File: config.mk
export PLATFORM = ihp-sg13g2
export DESIGN_NAME = pipe_stage_skid
export DESIGN_NICKNAME = d
export VERILOG_FILES = /design/src/rtl/pipe_pkg.sv /design/src/rtl/pipe_stage_skid_reg_en.sv /design/src/rtl/pipe_stage_skid.sv
export SDC_FILE = /design/constraint.sdc
export NUM_CORES = 1
export LEC_CHECK = 0
export ABC_AREA = 1
export BUFFER_PORTS_ARGS = -buffer_cell sg13g2_buf_4
export CAP_MARGIN = 20
export CORE_UTILIZATION = 42
export CTS_CLUSTER_DIAMETER = 40
export CTS_CLUSTER_SIZE = 8
export DETAILED_ROUTE_END_ITERATION = 12
export PLACE_DENSITY = 0.65
export SYNTH_ARGS = -nofsm -noshare
export SYNTH_HDL_FRONTEND = slang
export SYNTH_SLANG_ARGS = --single-unit
File: constraint.sdc
create_clock -name clk -period 1 [get_ports clk]
set_input_delay 0.2 -clock clk [delete_from_list [all_inputs] [get_ports clk]]
set_output_delay 0.2 -clock clk [all_outputs]
set_load 0.01 [all_outputs]
File: src/rtl/pipe_pkg.sv
// Shared definitions for the pipe_stage_skid pipeline stage:
// occupancy state encoding and stall-counter sizing.
package pipe_pkg;

    // Occupancy of the stage: nothing, main register only, main + skid.
    // The encoding 2'b11 is never produced and decodes as empty.
    typedef enum logic [1:0] {
        ST_EMPTY = 2'b00,
        ST_BUSY  = 2'b01,
        ST_FULL  = 2'b10
    } state_e;

    localparam int                     STALL_CNT_W   = 16;
    localparam logic [STALL_CNT_W-1:0] STALL_CNT_MAX = '1;

endpackage

File: src/rtl/pipe_stage_skid_reg_en.sv
// reg_en: enabled register with synchronous active-high reset to a
// parameterised value. Serves as the storage primitive for pipe_stage_skid.
module reg_en #(
    parameter int               WIDTH     = 1,
    parameter logic [WIDTH-1:0] RESET_VAL = '0
) (
    input  logic             clk,
    input  logic             rst,
    input  logic             en,
    input  logic [WIDTH-1:0] d,
    output logic [WIDTH-1:0] q
);

    // Load d when enabled, otherwise hold; reset wins over enable.
    always_ff @(posedge clk) begin
        // NOTE: sequential state is written with <= so every flop samples
        // pre-edge values, independent of block evaluation order.
        if (rst) begin
            // NOTE: data registers are reset here on purpose: RESET_VAL is an
            // architected, observable payload value, not a don't-care.
            q <= RESET_VAL;
        end else if (en) begin
            q <= d;
        end
    end

endmodule

File: src/rtl/pipe_stage_skid.sv
// pipe_stage_skid: valid/ready pipeline stage with a one-entry skid buffer.
// in_ready comes straight from a flop, so a downstream stall never creates a
// combinational ready path upstream. Supports flush and a reset payload value.
// Optional build macro PIPE_STAGE_SKID_STALL_CNT_EN adds a saturating
// stall_cnt output counting cycles with out_valid=1 and out_ready=0.
module pipe_stage_skid
    import pipe_pkg::*;
#(
    parameter int               WIDTH     = 16,
    parameter logic [WIDTH-1:0] RESET_VAL = '0
) (
    input  logic                   clk,
    input  logic                   rst,
    input  logic                   flush,
    input  logic                   in_valid,
    output logic                   in_ready,
    input  logic [WIDTH-1:0]       in_data,
    output logic                   out_valid,
    input  logic                   out_ready,
`ifdef PIPE_STAGE_SKID_STALL_CNT_EN
    output logic [STALL_CNT_W-1:0] stall_cnt,
`endif
    output logic [WIDTH-1:0]       out_data
);

    logic [1:0]       state_q;
    logic [1:0]       state_cur;
    logic [1:0]       state_d;
    logic             in_ready_d;
    logic             main_en;
    logic             skid_en;
    logic [WIDTH-1:0] main_d;
    logic [WIDTH-1:0] skid_d;
    logic [WIDTH-1:0] skid_q;
    logic             in_xfer;
    logic             out_xfer;

    // Illegal encoding 2'b11 behaves as EMPTY, so the stage self-recovers.
    assign state_cur = ((state_q == ST_BUSY) || (state_q == ST_FULL)) ? state_q : ST_EMPTY;
    assign out_valid = (state_cur != ST_EMPTY);
    assign in_xfer   = in_valid & in_ready;
    assign out_xfer  = out_valid & out_ready;

    // Next occupancy and data-register loads; flush overrides everything.
    always_comb begin
        // NOTE: every output of this block gets a default first so no path
        // leaves a signal unassigned, which would otherwise infer a latch.
        state_d = state_cur;
        main_en = 1'b0;
        skid_en = 1'b0;
        main_d  = in_data;
        skid_d  = in_data;
        case (state_cur)
            ST_EMPTY: begin
                if (in_xfer) begin
                    state_d = ST_BUSY;
                    main_en = 1'b1;
                end
            end
            ST_BUSY: begin
                if (in_xfer && !out_xfer) begin
                    state_d = ST_FULL;
                    skid_en = 1'b1;
                end else if (!in_xfer && out_xfer) begin
                    state_d = ST_EMPTY;
                end else if (in_xfer && out_xfer) begin
                    main_en = 1'b1;
                end
            end
            ST_FULL: begin
                // in_ready is low here, so only the drain path applies.
                if (out_xfer) begin
                    state_d = ST_BUSY;
                    main_en = 1'b1;
                    main_d  = skid_q;
                end
            end
            default: state_d = ST_EMPTY;
        endcase
        if (flush) begin
            state_d = ST_EMPTY;
            main_en = 1'b1;
            skid_en = 1'b1;
            main_d  = RESET_VAL;
            skid_d  = RESET_VAL;
        end
    end

    // in_ready is the registered form of "next state is not FULL".
    assign in_ready_d = (state_d != ST_FULL);

    reg_en #(.WIDTH(2), .RESET_VAL(ST_EMPTY)) u_state (
        .clk (clk),
        .rst (rst),
        .en  (1'b1),
        .d   (state_d),
        .q   (state_q)
    );

    reg_en #(.WIDTH(1), .RESET_VAL(1'b1)) u_in_ready (
        .clk (clk),
        .rst (rst),
        .en  (1'b1),
        .d   (in_ready_d),
        .q   (in_ready)
    );

    reg_en #(.WIDTH(WIDTH), .RESET_VAL(RESET_VAL)) u_main (
        .clk (clk),
        .rst (rst),
        .en  (main_en),
        .d   (main_d),
        .q   (out_data)
    );

    reg_en #(.WIDTH(WIDTH), .RESET_VAL(RESET_VAL)) u_skid (
        .clk (clk),
        .rst (rst),
        .en  (skid_en),
        .d   (skid_d),
        .q   (skid_q)
    );

`ifdef PIPE_STAGE_SKID_STALL_CNT_EN
    // Count stalled cycles, saturating; cleared by reset or flush.
    always_ff @(posedge clk) begin
        if (rst || flush) begin
            stall_cnt <= '0;
        end else if (out_valid && !out_ready && (stall_cnt != STALL_CNT_MAX)) begin
            stall_cnt <= stall_cnt + 1'b1;
        end
    end
`endif

endmodule
==> summary by stage, run 1 <==
Outcome
The run finished with clean final reports.

CTS
TritonCTS created 9 clock buffers. The clock tree synthesis step divided the H-tree into 3 levels. Buffers inserted to repair hold after CTS numbered 0.

After clock tree synthesis, the clock-pin slew on the worst setup and hold paths is 0.04 ns. At the later pin of the worst-skew pair, clock insertion delay measures roughly 0.23 ns. The cell chosen for the clock root is sg13g2_buf_4. The CTS tree is done. The longest clock path from root to sink contains 2 buffers.

Clock tree synthesis found a total of 35 sinks.

Place
Before CTS, the worst setup slack after placement is -0.00199 ns. After detailed placement, the design holds a cell count of 296. The standard cell area after detailed placement is just over 4000 sq um.

The count of buffers added on input and output ports is 38. The routability-driven placement congestion ratio is approximately 0.47. Detailed placement finished with a half-perimeter wire length of 4680 um.

Critical path
The category of the critical setup timing path is reg2out. The endpoint kind of the worst setup timing path is a primary output. The worst reg2reg path depth is 9. The startpoint class of the critical path is a register. The worst register-to-register path ends at u_main.q[7]. Of all nets on the critical path, the largest fanout is 4. The arrival time of data at the critical path endpoint is between 0.7 and 0.8 ns. The worst flop-to-flop path startpoint is u_state.q[1]. On the worst path, the slowest cell contributes a delay of 0.21 ns.

The most critical setup path has its startpoint at u_state.q[1]. The largest individual stage delay along the critical path comes from the cell sg13g2_dfrbpq_2. For the worst setup path, the data required time is roughly 0.80 ns. The signal on the critical path passes through buf_2 > xnor2_1 > inv_1 > buf_4.

The setup check on the worst reg-to-reg path leaves a slack of 0.03 ns.

Synthesis
The number of flip-flops and latches in the synthesized netlist is 35. The most frequent cell after synthesis is sg13g2_dfrbpq_1. Sorting the synthesized cells by area gives the leading types as sg13g2_dfrbpq_1, sg13g2_a21oi_1, sg13g2_nand3_1, sg13g2_nand2_1, sg13g2_o21ai_1. The cell taking the most area after synthesis is sg13g2_dfrbpq_1. For this run, the leading register cell type out of synthesis is sg13g2_dfrbpq_1. The share of the Yosys chip area taken by registers is 0.533. The netlist area before placement is between 3000 and 4000 sq um.

For this run, the number of Yosys warnings is 1. The mean cell area of the mapped netlist is around 15 sq um. Sorting the synthesized cells by how often they occur yields sg13g2_dfrbpq_1, sg13g2_a21oi_1, sg13g2_nand2_1, sg13g2_inv_1, sg13g2_nand3_1. The instance count of the mapped netlist is 210. The area share of the leading cell type in the synthesized netlist is 0.533. The number of library cell types mapped by synthesis is 21.

Worst hold path
The endpoint with the worst hold slack is u_main.q[13]. The path class of the tightest hold or removal check is in2reg. Counting instances, the worst hold path has a depth of 2.

The worst hold path begins at rst.

Job
Across the run, the number of max-cap violations was 0.

Routing
The detail route stage leaves a number of antenna-violating nets equal to 0. The amount of wire on Metal4 after detailed routing is 109 um. The number of design rule violations left after detail routing is 0. After detailed routing, the average wire length per cell comes to 18.9 um.

The total number of vias is 1,581. The length of routed wiring on Metal2 is slightly above 3000 um. In the routed layout, each cell is associated on average with a via count of 4.96. The number of detailed-route iterations in the first pass is 7. The routed wire length on Metal3 is 2840 um. Wires add up to 6040 um. After the first detailed-routing iteration, the DRC count stood at 46.

Global route
Entering global routing, the biggest net connects 9 pins. The global-route usage over all layers is 0.0568. The number of antenna violations at the first check in global routing is 0. The global-route wire length before repair is 9400 um. The remaining global-route overflow is 0. The number of global-route vias before repair was 1,703.

STA
For the pin with the worst max-slew slack, the measured transition is 0.233 ns. The number of hold-slack violations in the final timing report came to 0. The timing-limited maximum frequency is 1020 MHz. The number of max-slew violations in the final report is 0. The number of max-fanout violations in the final report is 0. Setup violations remaining at the end of the flow were counted as 0.

Setup repair after global routing could not meet its margin everywhere. In this run the tightest slew margin relative to its limit is 0.907. The post-layout worst setup margin is 0.0191 ns. The routed design could run at a clock period as short as 0.981 ns.

In the finished design, the share of the clock period the worst path needs comes to 0.981. Clock skew on the completed layout was measured at 0.00272 ns.

Die
The overall die area is 15,000 sq um. The die height is 122 um. Row generation in the floorplan step produced 22 rows.

The area of the core region is 7220 sq um. The initial standard-cell utilization of the core is 0.445. The number of well taps is 0. For this design the top-level I/O count stands at 39. The die span in x is 122 um.

Power and ir drop
The post-layout total power is 2.90 mW. VDD sags by at most 11.0 mV. The analysis attributes to cell leakage a power of between 150 and 200 nW.

In this run the power density over the cells is ~650 nW/um^2.

Final layout
From synthesis to final layout, the design area changed by 38.9%. Of the cells placed in the final design, the portion with a size suffix greater than 1 is 0.288. The number of antenna cells inserted is 0.

The count of filler cells inserted in the layout is just over 400. The non-filler instance count after layout is 319. The net count of the finished layout is 337.

Once layout is complete, the utilization of the core stands at 0.618. With fillers left out, the area of the finished cells amounts to between 4000 and 5000 sq um.
-- kinds of logic after synthesis --
family / Yosys count / share of synthesized area
DFF: 35 / 0.533
xor gates and xnor gates: 1 / 0.00451
buffers and inverters: 38 / 0.0988
AOI/OAI and AO/OA: 49 / 0.140
and+or+nand+nor: 86 / 0.221
other: 1 / 0.00226
-- metal layers --
layer,track usage,vias up,share of wire
Metal5,0,-,0
Metal3,0.0999,12,0.47
Metal4,0,0,0.018
Metal2,0.131,685,0.51
Metal1,-,884,-
-- sequential cells by signal, summed over array words and instances, names as in the netlist --
name,flops
u_main.q,16
u_state.q,2
u_skid.q,16
u_in_ready.q,1
-- repair_timing --
item                       CTS  global route
setup buffers                2             7
setup endpoints to repair    1            32
resized for setup            1            31
pin swaps                    0             3
-- layout make-up --
class                   count  area (sq um)  share of cell area
flip-flops and latches     35          1720               0.385
multi-input cells         136          1250               0.280
repair buffers             73           924               0.207
tie cells                  35           254              0.0569
inverters                  26           161              0.0362
clock buffers               9           131              0.0293
clock inverters             5          27.2             0.00610
-- worst max-delay path, delay by kind of cell, from the launching register on --
| family | cells | cell delay (ns) |
|---|---|---|
| XOR/XNOR | 1 | 0.13 |
| buffers and inverters | 3 | 0.22 |
| flip-flops | 1 | 0.21 |
-- power breakdown --
group / internal (mW) / switching (mW) / total (mW)
sequential: 1.94 / 0.0174 / 1.96
combinational: 0.135 / 0.128 / 0.263
clock: 0.344 / 0.336 / 0.680
total: 2.42 / 0.482 / 2.90
-- how the worst max path moves through the flow --
stage                  end  slack, ns  cells past startpoint
4_1_cts          out_valid      0.001                      4
2_1_floorplan  u_main.q[9]       0.14                      6
5_1_grt        u_main.q[7]      -0.07                      9
3_5_place_dp   u_main.q[3]     -0.002                      7
6_report         out_valid       0.02                      4
3_3_place_gp   u_main.q[5]    -0.0005                      5
-- per-stage QoR --
step           hold slack, ns  setup TNS (ns)
2_1_floorplan           0.253               0
3_3_place_gp            0.280       -0.000498
3_5_place_dp            0.282        -0.00199
4_1_cts                 0.101               0
5_1_grt                0.0873          -0.587
6_report                0.113               0
-- cells in the final DEF, fill, tap and decap left out, drive strengths merged, types with 11 or more instances in the layout --
master and instances:
buf 82, tiehi 35, dfrbpq 35, a21oi 32, inv 31, nand2 27
nand3 23, nor2 23, o21ai 17, nand2b 11
Power figures use the tool's default switching activity.
==> run 2: changes to the inputs <==
clock period = 0.95 ns   (was 1 ns; I/O delays follow)
==> summary by stage, run 2 (same netlist as run 1, synthesis figures left out) <==
Outcome
The flow ran to the end, but the final reports show violations. The checks that failed: setup timing.

STA
The total of endpoints with negative setup slack in the final report was 24 (+24). The clock period minus worst slack is 0.998 ns. The actual transition at the worst max-transition pin is 0.169 ns (-0.0639 ns). The timing-limited maximum frequency is 1000 MHz. The worst hold-check slack is 0.111 ns (-0.00130 ns). Of the available clock period, the critical path in the final layout requires 1.05. The total negative slack was -0.626 ns (-0.626 ns). The headroom to the max-slew limit is 0.932 (+0.0255). The number of hold-slack violations in the final timing report was 0 (unchanged). The post-layout worst setup margin is -0.0481 ns (-0.0672 ns).

The worst clock skew was 0.00451 ns (+0.00179 ns). Setup repair after global routing could not meet its margin everywhere. The number of max-fanout violations in the final report is 0 (unchanged). The number of max-slew violations in the final report came to 0 (unchanged).

Critical path
In this run the worst setup path terminates at u_state.q[1]. The worst reg2reg path endpoint is u_state.q[1]. The critical path data required time was 1.06 ns (+0.26 ns). The category of the critical setup timing path is reg2reg.

The worst-case register-to-register setup slack is -0.05 ns (-0.08 ns). STA classifies the critical path endpoint as a register. The launching instance or port of the critical path is u_state.q[0]. The largest fanout on the critical path was 3 (-1). STA classifies the critical path startpoint as a register. The startpoint identified for the worst register-to-register timing path is u_state.q[0].

The arrival time of data at the critical path endpoint is 1.11 ns (+0.33 ns). The worst reg2reg path depth came to 9 (unchanged).

CTS
The clock latency of the later-clocked register in the worst-skew pair is 0.22 ns (about the same). The clock tree buffer depth was 2 (unchanged). The count of clock tree sinks is 35 (unchanged). The cell chosen for the clock root is sg13g2_buf_4. The H-tree depth was 3 (unchanged). The clock-pin slew reported for the worst setup and hold paths after clock tree synthesis is 0.04 ns (about the same). The clock buffer count from CTS is 9 (unchanged). The CTS tree is done.

Die
The die span in x is 122 um (unchanged). The initial standard-cell utilization of the core was 0.445 (unchanged). The number of well taps was 0 (unchanged). The number of top-level pins is 39 (unchanged). The standard-cell row count is 22 (unchanged). The overall die area is 15,000 sq um (unchanged). The die height was 122 um (unchanged). The area of the core region is 7220 sq um (unchanged).

Routing
The average wire per cell in the routed design was 18.4 um (-2.7%). The total number of vias is 1,608 (+1.7%). The aggregate routed wire length is 6120 um (+1.2%). The number of DRC markers after the initial detailed-route iteration is 52 (+13%). The remaining antenna violation count is 0 (unchanged). The ratio of routed vias to standard cells is 4.84 (-2.3%). The number of detailed-route iterations in the first pass came to 4 (-3). The number of design rule violations left after detail routing is 0 (unchanged).

Worst hold path
The min-delay analysis places its worst path in the category in2reg.

Final layout
The most common cell after layout, fill and taps aside is sg13g2_buf_4. Relative to the synthesized area, the layout overhead comes to 44.9%. The post-layout net count is 350 (+3.9%). The non-filler instance count after layout is 332 (+4.1%). The share of cells above drive strength 1 is 0.295 (+0.00678).

The end-of-flow core utilization came to 0.645 (+0.0269). Leaving out fill and tap cells, the most frequent cells in the layout are sg13g2_buf_4, sg13g2_tiehi, sg13g2_dfrbpq_1, sg13g2_inv_1, sg13g2_buf_1. The number of antenna cells inserted is 0 (unchanged). The count of filler cells inserted in the layout is 380 (-6.9%). The area taken by multi-input logic gates is 1260 sq um (+0.73%). The largest registers in the layout are u_main.q (16), u_skid.q (16), u_state.q (2). The area occupied by registers is 1720 sq um (unchanged).

Power and ir drop
The worst vdd rail ir drop came to 5.69 mV (-48%). The leakage power summed over all cells was 192 nW (-1.3%). The post-layout total power was 3.07 mW (+5.6%). The power density normalized to cell area is 658 nW/um^2 (+1.2%).

Global route
The global-route usage over all layers is 0.0602 (+0.00338). The number of antenna violations at the first check in global routing is 0 (unchanged). The maximum number of pins on one net before global-route repair came to 9 (unchanged). The global-route wire length before repair is 10,000 um (+6.9%). The remaining global-route overflow is 0 (unchanged). The number of global-route vias before repair is 1,776 (+4.3%).

Job
The number of maximum-capacitance violations is 0 (unchanged).

Place
The HPWL after detailed placement came to 4830 um (+3.2%). The count of buffers from port buffering came to 38 (unchanged). The instance count after placement with tap cells included is 299 (+1.0%). The routability-driven placement congestion ratio is 0.472 (-0.11%).
[run 2: power breakdown]
group          internal [mW]  switching [mW]
registers               2.04          0.0177
clock network          0.362           0.349
logic                  0.155           0.139
total                   2.56           0.506
[run 2: worst min path at each step]
stage                            start           end  depth (start not counted)
after floorplan                    rst  u_main.q[13]                          1
after global placement    u_main.q[11]  u_main.q[11]                          2
after detailed placement  u_main.q[10]  u_main.q[10]                          2
after CTS                          rst  u_main.q[13]                          2
after global routing               rst  u_main.q[13]                          2
final                              rst  u_main.q[13]                          2
[run 2: routing by layer]
metal   track usage  up-vias  routed length [um]
Metal1            -      910                   -
Metal3        0.106       17                2930
Metal4            0        0                  95
Metal2        0.139      681                3090
Metal5            0        -                   0
[run 2: layout make-up]
cell class	count	area share
flip-flops and latches	35	0.369
multi-input cells	136	0.270
clock inverters	5	0.00584
tie cells	35	0.0545
repair buffers	86	0.239
clock buffers	9	0.0280
inverters	26	0.0331
[run 2: timing repair]
item | CTS | global route
endpoints found under the setup margin | 21 | 35
setup buffers | 15 | 5
resized for setup | 14 | 19
hold buffers | 0 | 0
pin swaps | 10 | 8
[run 2: stage by stage]
step / area, sq um / setup WS, ns
after global routing: 4660 / -0.143
after global placement: 4190 / -0.00247
after floorplan: 3460 / 0.0907
final: 4660 / -0.0481
after detailed placement: 4190 / -0.0148
after CTS: 4530 / -0.0302
[run 2: worst max-delay path, cell delays in order, from the launching register on]
cell and delay (ns):
sg13g2_dfrbpq_2 0.21, sg13g2_buf_8 0.08, sg13g2_nand2_2 0.03, sg13g2_nand3_1 0.12, sg13g2_buf_1 0.09, sg13g2_buf_1 0.06
sg13g2_buf_1 0.06, sg13g2_nor2_1 0.11, sg13g2_nand2_2 0.08, sg13g2_inv_1 0.03
==> run 3: changes to the inputs <==
CTS_BUF_LIST = sg13g2_buf_4   (was default)
REMOVE_ABC_BUFFERS = 1   (was default)
==> summary by stage, run 3 (same netlist as run 1, synthesis figures left out) <==
Die
The die span in x is 122 um (unchanged). The die height was 122 um (unchanged). The number of well taps was 0 (unchanged). The standard-cell row count is 22 (unchanged). The initial standard-cell utilization of the core came to 0.445 (unchanged). The number of top-level pins is 39 (unchanged). The overall die area is 15,000 sq um (unchanged). The area of the core region is 7220 sq um (unchanged).

Outcome
The run finished, with violations left. The final reports fail on setup timing.

Global route
The global-route wire length before repair was 8930 um (-11%). The number of global-route vias before repair is 1,573 (-11%). The number of antenna violations at the first check in global routing is 0 (unchanged). The maximum number of pins on one net before global-route repair came to 9 (unchanged). The global-route usage over all layers came to 0.0534 (-0.00677). The remaining global-route overflow is 0 (unchanged).

STA
Setup repair after global routing could not meet its margin everywhere. The worst clock skew is 0.00568 ns (+0.00116 ns). The worst hold-check slack is 0.106 ns (-0.00533 ns). The number of hold-slack violations in the final timing report is 0 (unchanged).

The actual transition at the worst max-transition pin is 0.136 ns (-0.0333 ns). The clock period minus worst slack is 1.00 ns (+0.00198 ns). The total of endpoints with negative setup slack in the final report is 17 (-29%). The headroom to the max-slew limit is 0.946 (+0.0133). The number of max-fanout violations in the final report is 0 (unchanged). The timing-limited maximum frequency is 1000 MHz (-0.20%). The final clock period utilization by the worst path came to 1.05 (+0.00209). The post-layout worst setup margin is -0.0501 ns (-0.00198 ns). The number of max-slew violations in the final report is 0 (unchanged). The total negative slack is -0.457 ns (+0.170 ns).

CTS
The clock-pin slew reported for the worst setup and hold paths after clock tree synthesis is 0.04 ns (about the same). The CTS tree is done. The clock latency of the later-clocked register in the worst-skew pair is 0.22 ns (about the same).

The clock buffer count from CTS is 9 (unchanged). The count of clock tree sinks is 35 (unchanged). The post-cts hold buffer count is 0 (unchanged). The H-tree depth is 3 (unchanged). The clock tree buffer depth came to 2 (unchanged). The cell chosen for the clock root is sg13g2_buf_4.

Critical path
The most critical setup path has its endpoint at u_skid.q[7]. The worst reg2reg path depth is 6 (-3). The worst-case register-to-register setup slack is -0.05 ns (about the same).

The arrival time of data at the critical path endpoint is 1.09 ns (-0.02 ns). The worst reg2reg path endpoint is u_skid.q[7]. The category of the critical setup timing path is reg2reg.

Tracing the worst setup path back leads to its startpoint at u_state.q[1]. The critical path data required time was 1.04 ns (-0.02 ns). The worst setup path is launched from a register.

The endpoint kind of the worst setup timing path is a register. The worst flop-to-flop path startpoint is u_state.q[1]. The largest fanout on the critical path is 8 (+5).

Routing
The total number of vias is 1,518 (-5.6%). The number of DRC markers after the initial detailed-route iteration came to 54 (+3.8%). The ratio of routed vias to standard cells was 4.70 (-3.0%).

The number of detailed-route iterations in the first pass is 3 (-1). The number of design rule violations left after detail routing is 0 (unchanged). The remaining antenna violation count came to 0 (unchanged). The aggregate routed wire length is 5680 um (-7.2%). The average wire per cell in the routed design is 17.6 um (-4.6%).

Final layout
The non-filler instance count after layout was 323 (-2.7%). In the final layout, the registers with the most flip-flops are u_main.q (16), u_skid.q (16), u_state.q (2). The area added between synthesis and finish is 41.3%. The post-layout net count was 341 (-2.6%). The most common cell after layout, fill and taps aside is sg13g2_buf_4. The library cells used most frequently in the layout, excluding fill and tap cells, are sg13g2_buf_4, sg13g2_tiehi, sg13g2_dfrbpq_1, sg13g2_inv_1.

The end-of-flow core utilization is 0.629 (-0.0163). The share of cells above drive strength 1 came to 0.285 (-0.0104). The number of antenna cells inserted is 0 (unchanged).

Power and ir drop
The power density normalized to cell area is 671 nW/um^2 (+2.0%). The leakage power summed over all cells is 193 nW (+0.17%). The post-layout total power is 3.05 mW (-0.59%). The worst vdd rail ir drop is 7.00 mV (+23%).

Job
The number of maximum-capacitance violations is 0 (unchanged).

Place
The routability-driven placement congestion ratio came to 0.467 (-1.0%). The instance count after placement with tap cells included was 298 (-0.33%). The count of buffers from port buffering is 38 (unchanged).

The HPWL after detailed placement is 4390 um (-9.1%).

Worst hold path
The origin of the worst min-delay path is rst. The path class of the tightest hold or removal check is in2reg.
run 3: worst min-delay path by stage:
stage / end / cells after the start / slack, ns
after floorplan: u_main.q[13] / 1 / 0.24
after global placement: u_main.q[10] / 2 / 0.28
after detailed placement: u_main.q[11] / 2 / 0.28
after CTS: u_main.q[14] / 2 / 0.09
after global routing: u_main.q[14] / 2 / 0.09
final: u_main.q[14] / 2 / 0.11
run 3: stage by stage:
stage	area, sq um	worst slack, ns
after floorplan	3300	-0.362
after global routing	4540	-0.113
after CTS	4330	-0.00618
final	4540	-0.0501
after detailed placement	4130	-0.0252
after global placement	4130	-0.0186
run 3: repair_timing:
action | in CTS | in global routing
endpoints found under the setup margin | 24 | 33
setup buffers | 4 | 8
pin swaps | 2 | 10
resized for setup | 3 | 28
run 3: routing by layer:
| layer | up-vias | global-route usage | wire [um] |
|---|---|---|---|
| Metal5 | - | 0 | 0 |
| Metal4 | 0 | 0 | 55 |
| Metal3 | 8 | 0.0816 | 2270 |
| Metal2 | 613 | 0.140 | 3350 |
| Metal1 | 897 | - | - |
run 3: layout make-up:
class	instances	area, sq um
multi-input cells	136	1250
tie cells	35	254
repair buffers	77	1010
clock buffers	9	131
inverters	26	154
clock inverters	5	27.2
flip-flops and latches	35	1720
fillers	408	2680
run 3: worst max-delay path, cell delays in order, from the launching register on:
cell,delay (ns)
sg13g2_dfrbpq_2,0.22
sg13g2_buf_1,0.09
sg13g2_nor3_2,0.10
sg13g2_and2_2,0.21
sg13g2_buf_8,0.12
sg13g2_o21ai_1,0.06
sg13g2_a21oi_1,0.08
run 3: report_power, final:
group | internal [mW] | switching, mW
Clock | 0.362 | 0.341
Combinational | 0.149 | 0.134
Sequential | 2.04 | 0.0187
Total | 2.55 | 0.494
